File: src/rtl/alu_issue.sv
// alu_issue: issue/capture stage in front of the combinational alu.
// Accepts one request at a time, registers operands/opcode onto the alu
// inputs, waits SETTLE_CYCLES, captures the alu result and hands it out
// through a valid/ready response port. Counts completed responses.
// Optional feature macro: ALU_ISSUE_OPRN_CHECK_EN (illegal-opcode trap).
module alu_issue #(
    parameter int SETTLE_CYCLES  = 1,   // legal range 1..15
    parameter int DATA_WIDTH     = 32,
    parameter int ALU_OPRN_WIDTH = 6
) (
    input  logic                      CLK,
    input  logic                      RST,
    input  logic                      REQ_VALID,
    output logic                      REQ_READY,
    input  logic [DATA_WIDTH-1:0]     REQ_OP1,
    input  logic [DATA_WIDTH-1:0]     REQ_OP2,
    input  logic [ALU_OPRN_WIDTH-1:0] REQ_OPRN,
    output logic [DATA_WIDTH-1:0]     ALU_OP1,
    output logic [DATA_WIDTH-1:0]     ALU_OP2,
    output logic [ALU_OPRN_WIDTH-1:0] ALU_OPRN,
    input  logic [DATA_WIDTH-1:0]     ALU_RESULT,
    output logic                      RSP_VALID,
    input  logic                      RSP_READY,
    output logic [DATA_WIDTH-1:0]     RSP_RESULT,
    output logic                      RSP_ERR,
    output logic [15:0]               CNT_DONE
);

    typedef enum logic [1:0] {IDLE, WAIT, RESP} state_t;

    // Counter preload: WAIT lasts SETTLE_CYCLES edges including the capture edge.
    localparam logic [3:0] SETTLE_M1 = 4'(SETTLE_CYCLES - 1);

    state_t      state, state_nxt;
    logic [3:0]  settle_cnt;
    logic [15:0] cnt_q;
    logic        accept;
    logic        illegal;

    assign accept   = REQ_VALID & REQ_READY;
    assign CNT_DONE = cnt_q;

`ifdef ALU_ISSUE_OPRN_CHECK_EN
    // Only opcodes 0x01..0x09 are forwarded to the alu.
    assign illegal = (REQ_OPRN == '0) || (REQ_OPRN > ALU_OPRN_WIDTH'(9));
`else
    assign illegal = 1'b0;
`endif

    // State register.
    always_ff @(posedge CLK) begin
        if (!RST) state <= IDLE;
        else      state <= state_nxt;
    end

    // Next-state logic; an illegal opcode skips WAIT and answers on the next edge.
    always_comb begin
        state_nxt = state;
        case (state)
            IDLE: if (accept) state_nxt = illegal ? RESP : WAIT;
            WAIT: if (settle_cnt == '0) state_nxt = RESP;
            RESP: begin
                if (RSP_READY) begin
                    if (REQ_VALID) state_nxt = illegal ? RESP : WAIT;
                    else           state_nxt = IDLE;
                end
            end
            default: state_nxt = IDLE;
        endcase
    end

    // Handshake outputs; REQ_READY sees RSP_READY combinationally so a retire
    // edge can also accept the next request.
    always_comb begin
        REQ_READY = (state == IDLE) || ((state == RESP) && RSP_READY);
        RSP_VALID = (state == RESP);
    end

    // Datapath: alu input registers, settle counter, result capture, done count.
    always_ff @(posedge CLK) begin
        if (!RST) begin
            ALU_OP1    <= '0;
            ALU_OP2    <= '0;
            ALU_OPRN   <= '0;
            settle_cnt <= '0;
            RSP_RESULT <= '0;
            cnt_q      <= '0;
        end else begin
            if (accept && !illegal) begin
                ALU_OP1    <= REQ_OP1;
                ALU_OP2    <= REQ_OP2;
                ALU_OPRN   <= REQ_OPRN;
                settle_cnt <= SETTLE_M1;
            end else if ((state == WAIT) && (settle_cnt != '0)) begin
                settle_cnt <= settle_cnt - 4'd1;
            end

            if ((state == WAIT) && (settle_cnt == '0))
                RSP_RESULT <= ALU_RESULT;
            else if (accept && illegal)
                RSP_RESULT <= '0;

            if ((state == RESP) && RSP_READY)
                cnt_q <= cnt_q + 16'd1;
        end
    end

`ifdef ALU_ISSUE_OPRN_CHECK_EN
    // Error flag follows the most recently accepted request.
    always_ff @(posedge CLK) begin
        if (!RST)        RSP_ERR <= 1'b0;
        else if (accept) RSP_ERR <= illegal;
    end
`else
    assign RSP_ERR = 1'b0;
`endif

endmodule

File: config.mk
export PLATFORM = ihp-sg13g2
export DESIGN_NAME = alu_issue
export DESIGN_NICKNAME = d
export VERILOG_FILES = /design/src/rtl/alu_issue.sv
export SDC_FILE = /design/constraint.sdc
export NUM_CORES = 1
export LEC_CHECK = 0
export BUFFER_PORTS_ARGS = -buffer_cell sg13g2_buf_2
export CAP_MARGIN = 20
export CORE_UTILIZATION = 51
export CTS_BUF_LIST = sg13g2_buf_4
export DETAILED_ROUTE_END_ITERATION = 6
export PLACE_DENSITY = 0.8
export SLEW_MARGIN = 30
export SYNTH_ARGS = -nofsm -noshare
export SYNTH_HDL_FRONTEND = slang
export SYNTH_SLANG_ARGS = --single-unit
File: constraint.sdc
create_clock -name CLK -period 1.8 [get_ports CLK]
set_clock_uncertainty 0.2 [all_clocks]
set_input_delay 0.36 -clock CLK [delete_from_list [all_inputs] [get_ports CLK]]
set_output_delay 0.36 -clock CLK [all_outputs]
set_load 0.01 [all_outputs]
File: ihp-sg13g2_excerpts/config.mk
# Some lines of ihp-sg13g2/config.mk
# The design's config.mk overrides what is set with ?=.
export DONT_USE_CELLS += \
sg13g2_lgcp_1 \
sg13g2_sighold \
sg13g2_slgcp_1 \
sg13g2_dfrbp_2
export IO_PLACER_V ?= Metal2
export IO_PLACER_H ?= Metal3
export MIN_ROUTING_LAYER    ?= Metal2
export MAX_ROUTING_LAYER    ?= Metal5
File: ihp-sg13g2_excerpts/tech.lef
# Some lines of ihp-sg13g2/lef/sg13g2_tech.lef
LAYER Metal1
  TYPE ROUTING ;
  DIRECTION HORIZONTAL ;
  PITCH 0.42 ;
  WIDTH 0.16 ;
END Metal1
LAYER Metal2
  TYPE ROUTING ;
  DIRECTION VERTICAL ;
  PITCH 0.48 ;
  WIDTH 0.20 ;
END Metal2
LAYER Metal3
  TYPE ROUTING ;
  DIRECTION HORIZONTAL ;
  PITCH 0.42 ;
  WIDTH 0.20 ;
END Metal3
LAYER Metal4
  TYPE ROUTING ;
  DIRECTION VERTICAL ;
  PITCH 0.48 ;
  WIDTH 0.20 ;
END Metal4
LAYER Metal5
  TYPE ROUTING ;
  DIRECTION HORIZONTAL ;
  PITCH 0.42 ;
  WIDTH 0.20 ;
END Metal5
# Some lines of ihp-sg13g2/lef/sg13g2_stdcell.lef
SITE CoreSite
  CLASS CORE ;
  SIZE 0.48 BY 3.78 ;
END CoreSite
File: ihp-sg13g2_excerpts/setRC.tcl
# Some lines of ihp-sg13g2/setRC.tcl
# Resistance in kohm and capacitance in pF, per um of wire. Final timing uses extracted values instead.
set_layer_rc -layer Metal2 -resistance 2.53519E-03 -capacitance 1.69121E-04
set_layer_rc -layer Metal3 -resistance 1.54329E-03 -capacitance 1.82832E-04
set_layer_rc -layer Metal4 -resistance 6.31424E-04 -capacitance 1.66454E-04
set_layer_rc -layer Metal5 -resistance 6.84051E-04 -capacitance 8.57431E-05
set_wire_rc -signal -resistance 2.07259E-03 -capacitance 1.73072E-04
set_wire_rc -clock -resistance 2.48603E-03 -capacitance 1.44812E-04
File: ihp-sg13g2_excerpts/cells.lib
/* An excerpt, not the whole library; the values are those that the flow read. It holds, for a
   selection of cell families, the type with the most instances after synthesis of run 1. Some cells
   of the worst setup path after layout of run 1 are included. Some of that path's arcs have their
   delay table, with only the index points near the path's slews and loads. Further tables are
   examples, with their first few index points only. Everything else is left out. */
/* ihp-sg13g2/lib/sg13g2_stdcell_typ_1p20V_25C.lib */
library (sg13g2_stdcell_typ_1p20V_25C) {
  delay_model : table_lookup;
  capacitive_load_unit (1,pf);
  leakage_power_unit : "1pW";
  time_unit : "1ns";
  voltage_unit : "1V";
  nom_temperature : 25;
  nom_voltage : 1.2;
  operating_conditions (sg13g2_stdcell_typ_1p20V_25C) {
    process : 1;
    temperature : 25;
    voltage : 1.2;
  }
  lu_table_template (TIMING_DELAY_7x7ds1) {
    variable_1 : input_net_transition;
    variable_2 : total_output_net_capacitance;
  }
  power_lut_template (passive_POWER_7x1ds1) {
    variable_1 : input_transition_time;
  }
  cell (sg13g2_a21oi_1) {
    area : 9.072;
    cell_leakage_power : 114.477;
    pin (Y) {
      direction : "output";
      function : "!((A1*A2)+B1)";
      timing () {
        related_pin : "A1";
        timing_sense : negative_unate;
        timing_type : combinational;
        cell_rise (TIMING_DELAY_7x7ds1) {
          index_1 ("0.0186, 0.0966");
          index_2 ("0.001, 0.0234, 0.039");
          values ( \
            "0.0469102, 0.178703, 0.268736", \
            "0.0726478, 0.211162, 0.301619" \
          );
        }
      }
    }
    pin (A1) {
      direction : "input";
      capacitance : 0.00301392;
    }
    pin (A2) {
      direction : "input";
      capacitance : 0.00304949;
    }
    pin (B1) {
      direction : "input";
      capacitance : 0.00287829;
    }
  }
  cell (sg13g2_and2_1) {
    area : 9.072;
    cell_leakage_power : 137.61;
    pin (X) {
      direction : "output";
      function : "(A*B)";
    }
    pin (A) {
      direction : "input";
      capacitance : 0.00254256;
    }
    pin (B) {
      direction : "input";
      capacitance : 0.00253612;
    }
  }
  cell (sg13g2_buf_1) {
    area : 7.2576;
    pin (X) {
      direction : "output";
      function : "A";
      timing () {
        related_pin : "A";
        timing_sense : positive_unate;
        timing_type : combinational;
        cell_rise (TIMING_DELAY_7x7ds1) {
          index_1 ("0.0186, 0.0966, 0.174");
          index_2 ("0.0234, 0.039, 0.0648");
          values ( \
            "0.115315, 0.158891, 0.230819", \
            "0.149228, 0.192875, 0.26469", \
            "0.170779, 0.214343, 0.286279" \
          );
        }
      }
    }
    pin (A) {
      direction : "input";
      capacitance : 0.00226339;
    }
  }
  cell (sg13g2_buf_2) {
    area : 9.072;
    pin (X) {
      direction : "output";
      function : "A";
      timing () {
        related_pin : "A";
        timing_sense : positive_unate;
        timing_type : combinational;
        cell_rise (TIMING_DELAY_7x7ds1) {
          index_1 ("0.0186, 0.0966");
          index_2 ("0.001, 0.0468");
          values ( \
            "0.0560683, 0.126202", \
            "0.0935084, 0.164723" \
          );
        }
      }
    }
    pin (A) {
      direction : "input";
      capacitance : 0.00261926;
    }
  }
  cell (sg13g2_buf_8) {
    area : 23.5872;
    pin (X) {
      direction : "output";
      function : "A";
      timing () {
        related_pin : "A";
        timing_sense : positive_unate;
        timing_type : combinational;
        cell_rise (TIMING_DELAY_7x7ds1) {
          index_1 ("0.174, 0.3294");
          index_2 ("0.001, 0.1872");
          values ( \
            "0.118276, 0.194256", \
            "0.153844, 0.234287" \
          );
        }
      }
    }
    pin (A) {
      direction : "input";
      capacitance : 0.00856578;
    }
  }
  cell (sg13g2_dfrbpq_1) {
    area : 48.9888;
    cell_leakage_power : 510.516;
    pin (Q) {
      direction : "output";
      function : "IQ";
    }
    pin (CLK) {
      direction : "input";
      capacitance : 0.00276968;
      internal_power () {
        rise_power (passive_POWER_7x1ds1) {
          index_1 ("0.0186, 0.0966");
          values ( \
            "0.0110468, 0.0106605" \
          );
        }
      }
    }
    pin (D) {
      direction : "input";
      capacitance : 0.00141962;
    }
    pin (RESET_B) {
      direction : "input";
      capacitance : 0.00508666;
    }
    ff (IQ,IQN) {
      clear : "RESET_B'";
      clocked_on : "CLK";
      next_state : "D";
    }
  }
  cell (sg13g2_mux2_1) {
    area : 18.144;
    cell_leakage_power : 246.339;
    pin (X) {
      direction : "output";
      function : "(!S*A0)+(S*A1)";
    }
    pin (A0) {
      direction : "input";
      capacitance : 0.00278055;
    }
    pin (A1) {
      direction : "input";
      capacitance : 0.00288461;
    }
    pin (S) {
      direction : "input";
      capacitance : 0.00505031;
    }
  }
  cell (sg13g2_nand2_1) {
    area : 7.2576;
    cell_leakage_power : 81.2456;
    pin (Y) {
      direction : "output";
      function : "!(A*B)";
      timing () {
        related_pin : "B";
        timing_sense : negative_unate;
        timing_type : combinational;
        cell_fall (TIMING_DELAY_7x7ds1) {
          index_1 ("0.0966, 0.174");
          index_2 ("0.001, 0.0234");
          values ( \
            "0.0596944, 0.16506", \
            "0.0739712, 0.196359" \
          );
        }
      }
    }
    pin (A) {
      direction : "input";
      capacitance : 0.00288593;
    }
    pin (B) {
      direction : "input";
      capacitance : 0.00297812;
    }
  }
  cell (sg13g2_nor2b_1) {
    area : 9.072;
    pin (Y) {
      direction : "output";
      function : "!(A+!B_N)";
      timing () {
        related_pin : "A";
        timing_sense : negative_unate;
        timing_type : combinational;
        cell_fall (TIMING_DELAY_7x7ds1) {
          index_1 ("0.0186, 0.0966");
          index_2 ("0.001, 0.0234");
          values ( \
            "0.0218649, 0.0737125", \
            "0.0430792, 0.119788" \
          );
        }
      }
    }
    pin (A) {
      direction : "input";
      capacitance : 0.00292348;
    }
    pin (B_N) {
      direction : "input";
      capacitance : 0.00226593;
    }
  }
}
Word level (Yosys, flattened, before mapping)
Index checks and enable logic that the tools add are counted.
Storage, ports and cells
  bits in registers: 124
  bits of input ports: 106
  output and inout port bits: 121
  logic and storage cells: 31
Operators by class
  $add $sub $neg: 2
  equal/unequal tests: 5
  multiplexer cells: 6
  bitwise logic cells: 2
  reduce and logical (&&, ||, !) cells: 9
Operators by type and width (number)
  $mux 32: 1
  $add 16x1->16 const B: 1
  $mux 2: 3
  $pmux 2 s3: 1
  $logic_not 4->1: 1
  $ne 2x2->1 const B: 2
  $reduce_bool 4->1: 1
  $sub 4x1->4 const B: 1
  $logic_and 1x1->1: 3
  $reduce_and 3->1: 1
  $eq 2x1->1 const B: 1
  $eq 2x2->1 const B: 1
  $logic_not 2->1: 1
  $ne 2x1->1 const B: 1
  $reduce_or 2->1: 1
  $and 1x1->1: 1
  $logic_or 1x1->1: 1
  $mux 1: 1
  $not 1->1: 1

Longest topological paths before layout
Gate-level depths: netlist of run 1.
  word-level depth: 6
  depth in mapped cells: 7
  depth with buffers taken out: 4

Worst setup path after synthesis of run 1
No wires, ideal clock.
  path type: input -> register
  start: input RSP_READY
  end: register cnt_q[15], in the netlist CNT_DONE[15]
  setup time: 0.122 ns
  data arrival time: 1.019 ns
  required time: 1.478 ns
  setup slack: 0.459 ns
  stages on the path: 6
  buffers on the path: 2
  cells stage by stage: nand3b_1 -> buf_4 -> or3_1 -> buf_4 -> nor3_2 -> mux2_1
Between the ends
  longest elaborated chain between the ends: 1
Ends and longest elaborated chain
  start: declaration: RTL line 23  | input logic RSP_READY,
  $logic_and 1x1->1: RTL line 103  | if ((state == RESP) && RSP_READY)
  end signal: assignment: RTL line 104  | cnt_q <= cnt_q + 16'd1;
  end: declaration: RTL line 36  | logic [15:0] cnt_q;
No other way between the ends.
A chain may end at the register's enable or synchronous reset.

Worst setup path after layout of run 1
  start: input RSP_READY
  end: register ALU_OP1[23]
Between the ends
  longest elaborated chain between the ends: 3
Ends and longest elaborated chain
  $logic_and 1x1->1: RTL line 75  | REQ_READY = (state == IDLE) || ((state == RESP) && RSP_READY);
  $logic_or 1x1->1: RTL line 75
  $and 1x1->1: RTL line 40  | assign accept = REQ_VALID & REQ_READY;
  end signal: assignment: RTL line 82  | ALU_OP1 <= '0;
  end signal: assignment: RTL line 90  | ALU_OP1 <= REQ_OP1;
  end: declaration: RTL line 18  | output logic [DATA_WIDTH-1:0] ALU_OP1,
No other way between the ends.

Cells and area after synthesis of run 1, for the excerpt's cell types
Cells by type
  dfrbpq_1: number 124, area 6074.6 um^2
  a21oi_1: number 81, area 734.8 um^2
  nand2_1: number 76, area 551.6 um^2
  and2_1: number 35, area 317.5 um^2
  mux2_1: number 34, area 616.9 um^2
  buf_1: number 19, area 137.9 um^2
  buf_2: number 13, area 117.9 um^2
  nor2b_1: number 2, area 18.1 um^2
  other types (22): number 152, area 1589.4 um^2
  all cells: number 536, area 10158.8 um^2

Cell delays on the worst setup path of the routed design of run 1
Loads are pin plus wire capacitance. Wire resistance can move a delay away from a plain table lookup.
Launch
  path type: input -> register
  input arrival: 0.3600 ns
Arcs
  dlygate4sd3_1: pins A to X, transitions rise to rise, input wire delay 0.0001 ns, slew at the input 0.0002 ns, output load 0.0062 pF, arc delay 0.3536 ns
  buf_2: pins A to X, transitions rise to rise, input wire delay 0.0001 ns, slew at the input 0.0457 ns, output load 0.0178 pF, arc delay 0.0948 ns
  nor2b_1: pins A to Y, transitions rise to fall, input wire delay 0.0001 ns, slew at the input 0.0469 ns, output load 0.0073 pF, arc delay 0.0466 ns
  nor3_1: pins C to Y, transitions fall to rise, input wire delay 0.0000 ns, slew at the input 0.0363 ns, output load 0.0164 pF, arc delay 0.1994 ns
  buf_8: pins A to X, transitions rise to rise, input wire delay 0.0003 ns, slew at the input 0.2345 ns, output load 0.0225 pF, arc delay 0.1410 ns
  buf_1: pins A to X, transitions rise to rise, input wire delay 0.0002 ns, slew at the input 0.0344 ns, output load 0.0362 pF, arc delay 0.1572 ns
  buf_1: pins A to X, transitions rise to rise, input wire delay 0.0014 ns, slew at the input 0.1529 ns, output load 0.0356 pF, arc delay 0.1987 ns
  nand2_1: pins B to Y, transitions rise to fall, input wire delay 0.0006 ns, slew at the input 0.1509 ns, output load 0.0124 pF, arc delay 0.1294 ns
  a21oi_1: pins A1 to Y, transitions fall to rise, input wire delay 0.0002 ns, slew at the input 0.0939 ns, output load 0.0048 pF, arc delay 0.0954 ns
End of the path
  data arrival time: 1.7794 ns
  required time: 1.8473 ns
  setup slack: 0.0678 ns

==> results of run 1 <==
flip-flops by register name, summed over array words and instances, names as in the netlist:
register / flops
ALU_OP1: 32
state: 2
RSP_RESULT: 32
ALU_OPRN: 6
CNT_DONE: 16
settle_cnt: 4
ALU_OP2: 32
layer usage:
layer | global-route usage (%) | wire [um] | vias to the layer above
Metal5 | 0 | 0 | -
Metal1 | - | - | 2707
Metal4 | 0.845 | 1300 | 0
Metal3 | 15.2 | 10200 | 170
Metal2 | 32.8 | 15600 | 2502
power groups by stage:
stage	clock, uW	combinational, uW	sequential (uW)
floorplan	0	281	3990
global placement	0	521	3970
detailed placement	0	535	3980
CTS	1750	635	3940
global route	1920	714	3950
finish	1760	660	3940
final cells by class:
type | instances | area share [%]
clock inverters | 4 | 0.145
repair buffers | 352 | 24.4
clock buffers | 49 | 4.74
inverters | 9 | 0.327
tie cells | 125 | 6.05
multi-input cells | 362 | 23.8
flip-flops and latches | 124 | 40.5
synthesized netlist by cell type (3+ instances only):
master / count / area, um^2
sg13g2_nand3b_1: 6 / 76.2
sg13g2_or3_1: 4 / 50.8
sg13g2_nor3_1: 4 / 36.3
sg13g2_buf_2: 13 / 118
sg13g2_nor4_1: 3 / 32.7
sg13g2_o21ai_1: 9 / 81.6
sg13g2_nand4_1: 4 / 43.5
sg13g2_nand2b_1: 73 / 662
sg13g2_a21oi_1: 81 / 735
sg13g2_mux2_1: 34 / 617
sg13g2_and2_1: 35 / 318
sg13g2_buf_1: 19 / 138
sg13g2_buf_16: 3 / 136
sg13g2_xnor2_1: 6 / 87.1
sg13g2_nor2_1: 14 / 102
sg13g2_nand2_1: 76 / 552
sg13g2_inv_1: 9 / 49.0
sg13g2_dfrbpq_1: 124 / 6070
sg13g2_buf_4: 4 / 58.1
worst max path at each step:
stage / from / end / slack (ns) / cells past startpoint
3_3_place_gp: RSP_READY / ALU_OP1[12] / 0.18 / 8
5_1_grt: RSP_READY / ALU_OP1[23] / 0.03 / 9
6_report: RSP_READY / ALU_OP1[23] / 0.07 / 9
4_1_cts: settle_cnt[0] / RSP_RESULT[5] / 0.24 / 6
3_5_place_dp: RSP_READY / ALU_OP1[31] / 0.12 / 8
2_1_floorplan: RSP_READY / CNT_DONE[15] / 0.46 / 6
cells in the final DEF (no fill, tap or decap):
master	netlist	routed
sg13g2_a21oi_1	81	81
sg13g2_and2_1	35	35
sg13g2_and3_1	1	1
sg13g2_and4_1	1	1
sg13g2_buf_1	19	49
sg13g2_buf_2	13	228
sg13g2_buf_4	4	50
sg13g2_buf_8	0	2
sg13g2_dfrbpq_1	124	124
sg13g2_dlygate4sd3_1	0	72
sg13g2_inv_1	9	13
sg13g2_mux2_1	34	34
sg13g2_nand2_1	76	76
sg13g2_nand2b_1	73	73
sg13g2_nand3_1	2	2
sg13g2_nand3b_1	6	6
sg13g2_nand4_1	4	4
sg13g2_nor2_1	14	14
sg13g2_nor2b_1	2	2
sg13g2_nor3_1	4	4
sg13g2_nor3_2	2	2
sg13g2_nor4_1	3	3
sg13g2_nor4_2	2	2
sg13g2_o21ai_1	9	9
sg13g2_or2_1	1	1
sg13g2_or3_1	4	4
sg13g2_or4_1	1	1
sg13g2_tiehi	1	124
sg13g2_tielo	1	1
sg13g2_xnor2_1	6	6
sg13g2_xor2_1	1	1
worst max-delay path: cells and delay by family:
| kind | cells | cell delay, ns |
|---|---|---|
| buffers and inverters | 5 | 0.94 |
| and+or+nand+nor | 3 | 0.38 |
| AOI/OAI and AO/OA | 1 | 0.10 |
timing repair:
action,4_1_cts,5_1_grt
hold buffers,71,1
endpoints found under the setup margin,0,0
hold endpoints to repair,73,1
cell families (layout without fill, tap and decap cells):
| family | Yosys count | count (layout) |
|---|---|---|
| AOI/OAI and AO/OA | 90 | 90 |
| DFF | 124 | 124 |
| buffers and inverters | 48 | 414 |
| muxes | 34 | 34 |
| other | 2 | 125 |
| and+or+nand+nor | 231 | 231 |
| xor gates and xnor gates | 7 | 7 |
through the flow:
stage	power [uW]	instances	cell area, um^2	setup WS [ns]	util, %
after CTS	6330	1024	15000	0.242	78.3
after detailed placement	4510	900	13100	0.118	68.4
after global placement	4490	900	13100	0.184	68.4
after floorplan	4270	659	11100	0.459	-
final	6360	1025	15000	0.0678	78.4
after global routing	6580	1025	15000	0.0312	78.4
==> results, run 1 <==
- Global routing finished with a remaining overflow of 0.
- The number of failing setup endpoints in the final timing report is 0.
- The hold path depth is 3.
- STA puts the critical path data required time at 1.85 ns.
- Of the total power, the share spent switching nets is 17.5%.
- The iteration count of the initial detailed-routing pass is 4.
- For this run, the register share of the synthesized area comes to 59.8%.
- At the pin with the least slew margin, the transition time is 0.305 ns.
- TritonCTS built the clock tree.
- The via count of the first global-routing pass is 5,535.
- Final hold analysis gives a worst-case slack of 0.0549 ns.
- The full die area is 0.0310 mm^2.
- The accumulated negative setup slack is 0 ns.
- The count of filler cells inserted in the layout is 750.
- The congestion estimate from routability-driven global placement came to 0.565.
- Input and output buffers added on the ports amount to 225.
- The part of the power in registers is 61.9%.
- In the global route stage, overall resource usage came out at 11.7%.
- After synthesis, the share of cell area in mux cells is 6.07%.
- The kind of start point of the critical path is a primary input.
- CTS built an H-tree with a depth of 5.
- The area taken by flip-flops and latches is 0.00607 mm^2.
- The path depth of the worst reg2reg path is 6.
- The number of ports placed on the die boundary is 227.
- The worst setup slack for register-to-register paths is 0.24 ns.
- The number of antenna violations at the first check in global routing is 0.
- The post-synthesis area per instance is 19.0 um^2.
- The root cell of the clock tree is sg13g2_buf_4.
- After synthesis the cells add up to 0.0102 mm^2.
- The worst path uses 96.2% of the clock period.
- The floorplan step set the die width to 176 um.
- The critical path goes through dlygate4sd3_1 -> buf_2 -> nor2b_1 -> nor3_1 -> buf_8 -> buf_1 -> buf_1 -> nand2_1 -> a21oi_1.
- Summing the areas of all compound-gate instances in the mapped netlist gives 8.04% of the synthesized area.
- The number of nets still failing antenna checks after routing is 0.
- The run finished, with violations left.
- Combinational logic burns 10.4% of the power.
- The first global-routing pass estimated 40,700 um of wire.
- The via total after detailed routing is 5,379.
- The height of the chip is 176 um.
- The synthesis warning total is 1.
- In this run the worst path has a maximum fanout of 7.
- The ratio of routed vias to standard cells is 5.25.
- The worst hold path begins at ALU_RESULT[14].
- Setup repair after global routing left no endpoint under its margin.
- The number of max-fanout violations in the final report came to 1.
- The area growth from synthesis to layout is 47.6%.
- Across the VDD grid, the largest voltage drop is 5.75 mV.
- The post-cts resize count is 0.
- The most instantiated flip-flop cell in the synthesis netlist is sg13g2_dfrbpq_1.
- The critical path's largest stage delay is 0.35 ns.
- The DRC violation total after the first TritonRoute iteration is 351.
- After detailed routing, the average wire length per cell comes to 26.4 um.
- The most frequent cell on the critical path is sg13g2_buf_1.
- The cell internal power dissipation is 5250 uW.
- After Yosys synthesis, and, or, nand and nor cells account for 20.0% of the synthesized area.
- Data on the critical path arrives at its endpoint at 1.78 ns.
- After synthesis, the largest family of logic cells by area is simple AND/OR/NAND/NOR gates.
- The unique cell type count in the Yosys netlist is 30.
- Max-cap violations in this run came to 0.
- The total count of hold-check failures in the final report is 0.
- The worst setup path is of the in -> reg kind.
- Entering global routing, the biggest net connects 17 pins.
- Summed over all cells, the static leakage comes to 0.379 uW.
- The power per standard cell area is 424 mW/mm^2.
- The number of tap cells added at floorplan is 0.
- The highest clock rate is 577 MHz.
- The final reports fail on fanout limit.
- In the final layout, the multi-input gates occupy 0.00357 mm^2.
- The master of the slowest instance on the critical path is sg13g2_dlygate4sd3_1.
- The effective utilization at floorplan is 53.1%.
- The count of antenna diodes in the layout is 0.
- The CTS sink count is 124.
- The path class of the tightest hold or removal check is in -> reg.
- After detailed routing, the total wire length is 27,100 um.
- The number of setup buffers added after CTS is 0.
- The clock network power share is 27.7%.
- STA classifies the critical path endpoint as a flip-flop.
- The number of register bits inferred by synthesis is 124.
- In this run the power spent charging and discharging nets is 1110 uW.
- In this run the critical register-to-register path is launched from settle_cnt[0].
- Row generation in the floorplan step produced 36 rows.
- The number of buffers created by CTS is 49.
- Counting along the longest clock path gives a buffer depth of 3.
- The half-perimeter wire length after detailed placement is 18,300 um.
- After technology mapping, the gate count stands at 536.
- The share of post-route cells with drive strength above 1 is 27.7%.
- The hold-critical path endpoint is RSP_RESULT[14].
- At the end of the flow, the number of nets in the layout was 1,129.
- The final max-slew violation count is 0.
- The minimum period implied by the final worst setup slack is 1.73 ns.
- The core area is 0.0191 mm^2.
- The worst pin sits at a relative slew slack of 87.8%.
- The parity-gate share of the synthesized area counting xor and xnor cells is 1.00%.
- The clock network latency to the later pin of the worst-skew pair is 0.37 ns.
- The clock transition at the register clock pins on the worst setup and hold paths after CTS is 0.04 ns.
- The reg-to-reg endpoint is RSP_RESULT[7].
- The number of remaining DRC errors is 0.
Note: power is estimated with default switching activity, not from simulation.
==> inputs of run 2 (changes only) <==
--- a/config.mk
+++ b/config.mk
@@ -7,10 +7,10 @@
 export LEC_CHECK = 0
 export BUFFER_PORTS_ARGS = -buffer_cell sg13g2_buf_2
 export CAP_MARGIN = 20
-export CORE_UTILIZATION = 51
+export CORE_UTILIZATION = 40
 export CTS_BUF_LIST = sg13g2_buf_4
 export DETAILED_ROUTE_END_ITERATION = 6
-export PLACE_DENSITY = 0.8
+export PLACE_DENSITY = 0.64
 export SLEW_MARGIN = 30
 export SYNTH_ARGS = -nofsm -noshare
 export SYNTH_HDL_FRONTEND = slang
==> run 2 against run 1 <==
Compared with the run above:
- the flow still finishes with violations (fanout limit)
- fmax up 8.7%
- sequential share of layout area down 0.47 points
- setup slack better by 0.14 ns
- clock power about the same
- critical endpoint is now REQ_READY
- die area up 22%
- highest routed layer unchanged
- via count down 3.5%
- utilization down 17 points
==> results, run 2 (same netlist as run 1, synthesis figures left out) <==
- The area growth from synthesis to layout is 49.4%.
- The run finished, with violations left.
- The critical path is of the in -> out type.
- The worst slew margin relative to its limit came to 88.4% (+0.59 points).
- The via count of the first global-routing pass came to 5,305 (-4.2%).
- The clock transition at the register clock pins on the worst setup and hold paths after CTS is 0.03 ns (about the same).
- The ratio of routed vias to standard cells is 5.00 (-4.8%).
- The number of max-fanout violations in the final report was 1 (unchanged).
- The minimum period implied by the final worst setup slack came to 1.59 ns (-0.139 ns).
- The full die area is 0.0378 mm^2 (+22%).
- The number of antenna violations at the first check in global routing was 0 (unchanged).
- The library cells used most frequently in the layout, excluding fill and tap cells, are sg13g2_buf_2 (229), sg13g2_dfrbpq_1 (124), sg13g2_tiehi (124), sg13g2_dlygate4sd3_1 (82), sg13g2_a21oi_1 (81).
- The final max-slew violation count was 0 (unchanged).
- The buffering stage count on the worst path with inverters included came to 3 (-2).
- The most frequent cell on the critical path is sg13g2_buf_2.
- The path depth of the worst reg2reg path is 6 (unchanged).
- The endpoint identified for the worst register-to-register timing path is RSP_RESULT[1].
- Setup repair after global routing left no endpoint under its margin.
- The final design utilization was 61.6% (-17 points).
- The clock network latency to the later pin of the worst-skew pair is 0.39 ns (+0.02 ns).
- TritonCTS built the clock tree.
- The number of tap cells added at floorplan is 0 (unchanged).
- The number of failing setup endpoints in the final timing report is 0 (unchanged).
- The share of post-route cells with drive strength above 1 came to 27.3% (-0.37 points).
- The power per standard cell area was 418 mW/mm^2 (-1.6%).
- The H-tree depth is 5 (unchanged).
- The tree is rooted in a sg13g2_buf_4.
- The hold path depth came to 3 (unchanged).
- In the final layout, the registers with the most flip-flops are ALU_OP1 (32), ALU_OP2 (32), RSP_RESULT (32).
- The worst hold path belongs to the class in -> reg.
- The post-detailed-routing wire length is 24,800 um (-8.4%).
- The final routed wire length divided by cell count is 23.9 um (-9.7%).
- Traced cell by cell, the critical path runs through dlygate4sd3_1 -> buf_2 -> nor2b_1 -> nor2_1 -> buf_2.
- The height of the chip came to 194 um (+10%).
- The core area is 0.0246 mm^2 (+29%).
- The maximum net fanout on the critical path came to 4 (-3).
- The placer's final routability congestion estimate is 0.596 (+5.5%).
- The slew at the pin closest to its max-slew limit came to 0.290 ns (-0.0149 ns).
- The number of nets still failing antenna checks after routing is 0 (unchanged).
- The count of antenna diodes in the layout is 0 (unchanged).
- In this run the most critical hold path is launched from ALU_RESULT[8].
- The number of nets in the layout is 1,143 (+1.2%).
- The aggregate global-route resource usage is 8.56% (-3.1 points).
- The accumulated negative setup slack is 0 ns (unchanged).
- The highest clock rate was 628 MHz (+8.7%).
- The iteration count of the initial detailed-routing pass is 4 (unchanged).
- The worst setup slack for register-to-register paths came to 0.28 ns (+0.04 ns).
- The maximum number of pins on one net before global-route repair is 17 (unchanged).
- STA classifies the critical path endpoint as an output pin.
- The DRC violation total after the first TritonRoute iteration is 204 (-42%).
- The number of setup buffers added after CTS is 0 (unchanged).
- The via total after detailed routing is 5,190 (-3.5%).
- The largest buffer count on any clock path was 3 (unchanged).
- The standard-cell row count is 41 (+14%).
- The number of input and output port buffers inserted is 225 (unchanged).
- The number of max-cap violations came to 0 (unchanged).
- The final cycle utilization of the critical path is 88.5% (-7.7 points).
- The static leakage is 0.698 uW (+84%).
- The number of remaining DRC errors is 0 (unchanged).
- The remaining global-route overflow is 0 (unchanged).
- The required time at the endpoint of the critical path is 1.24 ns (-0.61 ns).
- The half-perimeter wire length after detailed placement came to 18,500 um (+1.3%).
- The total count of hold-check failures in the final report is 0 (unchanged).
- The die width came to 194 um (+10%).
- The CTS sink count is 124 (unchanged).
- The number of buffers created by CTS is 49 (unchanged).
- The cell type group with the largest total delay on the critical path is buffers and inverters.
- The kind of start point of the critical path is a primary input.
- The arrival time at the worst endpoint is 1.03 ns (-0.75 ns).
- The checks that failed: fanout limit.
- The critical path's largest stage delay is 0.36 ns (about the same).
- The number of ports placed on the die boundary was 227 (unchanged).
- The effective utilization at floorplan is 41.3% (-12 points).
- The worst hold path terminates at RSP_RESULT[8].
- Leaving out fill and tap cells, the most frequent cell in the layout is sg13g2_buf_2.
- The first-pass GRT wire length is 36,600 um (-10%).
- On the critical path, the stage with the largest delay is an instance of sg13g2_dlygate4sd3_1.
- The peak supply drop is 3.98 mV (-31%).
- The start of the worst register-to-register path is settle_cnt[0].
[run 2: changes by cell type in the layout (fill, tap and decap cells not counted), sizes merged]
cell,previous run,this run
dlygate4sd3,72,82
buf,329,333
[run 2: per-layer routing]
layer	global-route usage [%]	routed length, um
Metal2	23.2	14300
Metal3	12.1	9890
Metal4	0.130	611
Metal5	0	0
[run 2: repair_timing]
action	CTS	global route
resized for setup	0	0
endpoints found under the hold margin	72	11
hold buffers	71	11
[run 2: how the worst max path moves through the flow]
stage / from / cells after the start / endpoint / slack [ns]
floorplan: RSP_READY / 6 / CNT_DONE[15] / 0.46
global placement: RSP_READY / 8 / ALU_OP2[20] / 0.27
detailed placement: RSP_READY / 8 / ALU_OP2[13] / 0.21
CTS: settle_cnt[0] / 6 / RSP_RESULT[15] / 0.28
global route: RSP_READY / 5 / REQ_READY / 0.15
finish: RSP_READY / 5 / REQ_READY / 0.21
[run 2: final cells by class]
type                    instances  area (um^2)
repair buffers                366         3840
clock buffers                  49          711
inverters                       9         49.0
flip-flops and latches        124         6070
tie cells                     125          907
fillers                      1232         9450
multi-input cells             362         3570
clock inverters                 4         21.8
[run 2: through the flow]
| stage | area [um^2] | std cells | total power [uW] | hold slack [ns] | setup WS (ns) |
|---|---|---|---|---|---|
| global route | 15200 | 1039 | 6580 | 0.000616 | 0.151 |
| finish | 15200 | 1039 | 6340 | 0.0380 | 0.206 |
| CTS | 15000 | 1028 | 6350 | 0.0110 | 0.280 |
| detailed placement | 13100 | 904 | 4510 | 0.0934 | 0.207 |
| global placement | 13100 | 904 | 4500 | 0.0893 | 0.266 |
| floorplan | 11100 | 659 | 4270 | 0.0751 | 0.459 |
[run 2: worst min-delay path, delay by kind of cell]
kind | cells | cell delay [ns]
buf+inv | 1 | 0.06
mux | 1 | 0.11
simple gates | 1 | 0.07
[run 2: power by group]
part | internal, uW | switching, uW | total [uW]
combinational | 376 | 282 | 658
clock | 996 | 742 | 1740
sequential | 3890 | 47.4 | 3940
==> inputs of run 3 (changes only) <==
--- a/config.mk
+++ b/config.mk
@@ -5,12 +5,13 @@
 export SDC_FILE = /design/constraint.sdc
 export NUM_CORES = 1
 export LEC_CHECK = 0
+export ABC_AREA = 1
 export BUFFER_PORTS_ARGS = -buffer_cell sg13g2_buf_2
 export CAP_MARGIN = 20
 export CORE_UTILIZATION = 40
 export CTS_BUF_LIST = sg13g2_buf_4
 export DETAILED_ROUTE_END_ITERATION = 6
-export PLACE_DENSITY = 0.64
+export PLACE_DENSITY = 0.65
 export SLEW_MARGIN = 30
 export SYNTH_ARGS = -nofsm -noshare
 export SYNTH_HDL_FRONTEND = slang
==> run 3 against run 2 <==
Compared with the run above:
- the run still ends with fanout limit unresolved
- synthesized cell count up 4.3%
- clock-buffer cell count is the same
- die area decreased by 5.4%
- power is 2.3% higher
- worst hold slack gained 0.048 ns
- non-clock buffer count up 24
- critical path type is now reg -> reg
==> results, run 3 <==
- The run finished, with violations left.
- The checks that failed: fanout limit.
- The number of max-cap violations came to 0 (unchanged).
- The cell internal power dissipation is 5310 uW (+0.89%).
- In the layout the commonest cells are sg13g2_buf_2 (227), sg13g2_dfrbpq_1 (124), sg13g2_tiehi (124), sg13g2_inv_1 (121), sg13g2_a21oi_1 (108).
- The worst path setup slack after routing is 0.157 ns (-0.0490 ns).
- The iteration count of the initial detailed-routing pass is 4 (unchanged).
- The leading cell type in the layout, fill and taps excluded is sg13g2_buf_2.
- The count of filler cells inserted in the layout is 1,162 (-5.7%).
- The synthesis warning total is 1 (unchanged).
- The via count of the first global-routing pass came to 5,431 (+2.4%).
- The arrival time at the worst endpoint is 1.70 ns (+0.67 ns).
- The slew at the pin closest to its max-slew limit is 0.188 ns (-0.102 ns).
- The clock transition at the register clock pins on the worst setup and hold paths after CTS is 0.04 ns (about the same).
- The maximum number of pins on one net before global-route repair was 17 (unchanged).
- The buffering stage count on the worst path with inverters included is 2 (-1).
- The critical path's largest stage delay is 0.21 ns (-0.15 ns).
- The final max-slew violation count was 0 (unchanged).
- The minimum period implied by the final worst setup slack is 1.64 ns (+0.0490 ns).
- The largest registers in the layout are ALU_OP1 (32), ALU_OP2 (32), RSP_RESULT (32).
- The height of the chip is 189 um (-2.7%).
- TritonCTS built the clock tree.
- Setup repair after global routing left no endpoint under its margin.
- In this design, the largest share of critical-path delay is due to simple AND/OR/NAND/NOR gates.
- The largest individual stage delay along the critical path comes from the cell sg13g2_dfrbpq_1.
- Walking the worst path, the cells encountered are inv_4 -> nand3_1 -> nor2_2 -> nand4_1 -> nor3_2 -> nand4_1 -> buf_1 -> nor2_2 -> and2_1 -> nor2_1 -> nor3_1.
- The total count of hold-check failures in the final report is 0 (unchanged).
- The half-perimeter wire length after detailed placement is 17,400 um (-6.1%).
- The area of placed instances is 0.0126 mm^2 (-3.5%).
- The post-synthesis cell area is 0.00949 mm^2 (-6.6%).
- The maximum net fanout on the critical path is 3 (-1).
- STA classifies the critical path startpoint as a flip-flop.
- The post-synthesis area per instance came to 17.0 um^2 (-10%).
- The root cell of the clock tree is sg13g2_buf_4.
- The highest clock rate came to 609 MHz (-3.0%).
- The switching share of power came to 18.1% (+1.1 points).
- The unique cell type count in the Yosys netlist was 20 (-33%).
- The full die area is 0.0357 mm^2 (-5.4%).
- The critical path is of the reg -> reg type.
- The largest buffer count on any clock path is 3 (unchanged).
- The number of nets in the layout is 1,192 (+4.3%).
- The core area came to 0.0232 mm^2 (-5.7%).
- The placer's final routability congestion estimate is 0.567 (-4.8%).
- The CTS sink count is 124 (unchanged).
- The worst slew margin relative to its limit was 92.5% (+4.1 points).
- The number of remaining DRC errors is 0 (unchanged).
- The clock network power share is 27.0% (-0.4 points).
- The share of post-route cells with drive strength above 1 is 26.1% (-1.2 points).
- The synthesized instance count was 559 (+4.3%).
- The number of failing setup endpoints in the final timing report is 0 (unchanged).
- The minimum hold slack came to 0.0857 ns (+0.0476 ns).
- Sorting the synthesized cells by area gives the leading types as sg13g2_dfrbpq_1 (64%), sg13g2_a21oi_1 (10%), sg13g2_o21ai_1 (9.9%).
- The post-detailed-routing wire length is 24,800 um (about the same).
- The combinational power share is 11.1% (+0.7 points).
- The final design utilization is 64.8% (+3.2 points).
- The number of tap cells added at floorplan is 0 (unchanged).
- The effective utilization at floorplan was 40.9% (-0.38 points).
- The worst setup path is captured at a flip-flop.
- The static leakage is 0.619 uW (-11%).
- The via total after detailed routing came to 5,376 (+3.6%).
- The design area is 0.0151 mm^2 (-0.75%).
- The DRC violation total after the first TritonRoute iteration is 258 (+26%).
- Sorting the synthesized cells by how often they occur yields sg13g2_dfrbpq_1 (124), sg13g2_inv_1 (117), sg13g2_a21oi_1 (108), sg13g2_o21ai_1 (104), sg13g2_buf_1 (37).
- The first-pass GRT wire length is 37,300 um (+1.7%).
- The H-tree depth is 5 (unchanged).
- By instance count, the leading cell after synthesis is sg13g2_dfrbpq_1.
- The part of the power in registers is 62.0% (-0.2 points).
- The worst setup slack for register-to-register paths is 0.16 ns (-0.12 ns).
- The standard-cell row count came to 40 (-2.4%).
- The tightest min-delay check is of the reg -> reg type.
- The number of ports placed on the die boundary is 227 (unchanged).
- The die width is 189 um (-2.7%).
- The ratio of routed vias to standard cells came to 4.94 (-1.1%).
- The final cycle utilization of the critical path is 91.3% (+2.7 points).
- The peak supply drop is 9.85 mV (+150%).
- The number of nets still failing antenna checks after routing is 0 (unchanged).
- The number of buffers created by CTS is 49 (unchanged).
- The proportion of netlist area held by the largest area contributor is 64.0% (+4.2 points).
- The net switching power was 1170 uW (+9.2%).
- The number of input and output port buffers inserted is 225 (unchanged).
- The count of antenna diodes in the layout is 0 (unchanged).
- The post-synthesis sequential area ratio came to 64.0% (+4.2 points).
- The aggregate global-route resource usage is 9.30% (+0.74 points).
- The most instantiated flip-flop cell in the synthesis netlist is sg13g2_dfrbpq_1.
- The number of register bits inferred by synthesis is 124 (unchanged).
- The clock network latency to the later pin of the worst-skew pair is 0.39 ns (about the same).
- The required time at the endpoint of the critical path is 1.85 ns (+0.61 ns).
- Summed over all instances, the cell type with the most area after synthesis is sg13g2_dfrbpq_1.
- The power per standard cell area was 430 mW/mm^2 (+3.1%).
- The accumulated negative setup slack is 0 ns (unchanged).
- The remaining global-route overflow is 0 (unchanged).
- The area growth from synthesis to layout is 58.6%.
- The final routed wire length divided by cell count is 22.8 um (-4.5%).
- The number of antenna violations at the first check in global routing is 0 (unchanged).
- The number of max-fanout violations in the final report is 1 (unchanged).
- The setup slack after placement is 0.0214 ns (-0.186 ns).
-- run 3: changes by cell type after synthesis, moves of 27 or more --
cell,delta
sg13g2_o21ai_1,+95
sg13g2_inv_1,+108
sg13g2_nand2b_1,-72
sg13g2_mux2_1,-34
sg13g2_and2_1,-32
sg13g2_a21oi_1,+27
sg13g2_nand2_1,-60
-- run 3: layout make-up --
type | instances | area (um^2) | share of cell area (%)
Inverter | 118 | 648 | 4.30
Timing Repair Buffer | 390 | 4210 | 27.9
Sequential cell | 124 | 6070 | 40.3
Multi-Input combinational cell | 278 | 2490 | 16.5
Tie cell | 125 | 907 | 6.02
Clock inverter | 4 | 21.8 | 0.145
Clock buffer | 49 | 711 | 4.72
-- run 3: cell families (layout without fill, tap and decap cells) --
family,count (synthesis),in the layout,share of synthesized area [%]
AOI/OAI and AO/OA,213,213,20.4
buffers and inverters,155,561,9.65
and+or+nand+nor,65,65,5.83
DFF,124,124,64.0
other,2,125,0.153
-- run 3: stage by stage --
| stage | total power, uW | std cells |
|---|---|---|
| after global placement | 4600 | 931 |
| after floorplan | 4290 | 682 |
| after detailed placement | 4610 | 931 |
| final | 6480 | 1088 |
| after CTS | 6480 | 1087 |
| after global routing | 6740 | 1088 |
-- run 3: final timing paths --
kind	startpoint	to	depth (start not counted)
worst max-delay path	state[0]	CNT_DONE[13]	11
worst min-delay path	ALU_OP2[18]	ALU_OP2[18]	2
worst max register to register	state[0]	CNT_DONE[13]	11
worst min register to register	ALU_OP2[18]	ALU_OP2[18]	2
-- run 3: metal layers --
metal / global-route usage, % / routed length (um)
Metal2: 25.7 / 14500
Metal4: 0.187 / 581
Metal3: 12.8 / 9680
Metal5: 0 / 0
-- run 3: power by group through the flow --
stage	Clock [uW]	Sequential, uW	Combinational (uW)
CTS	1770	4010	704
global route	1920	4030	785
finish	1750	4010	716
floorplan	0	4080	214
detailed placement	0	4050	561
global placement	0	4040	556
-- run 3: repair_timing --
item                       4_1_cts  5_1_grt
hold endpoints to repair       103        0
setup buffers                    0        2
setup endpoints to repair        0        2
hold buffers                   103        0
gates resized for setup          0        2
-- run 3: tightest hold or removal path, cell delays in order (launching register included) --
cell and delay (ns):
sg13g2_dfrbpq_1 0.18, sg13g2_inv_1 0.03, sg13g2_a21oi_1 0.05
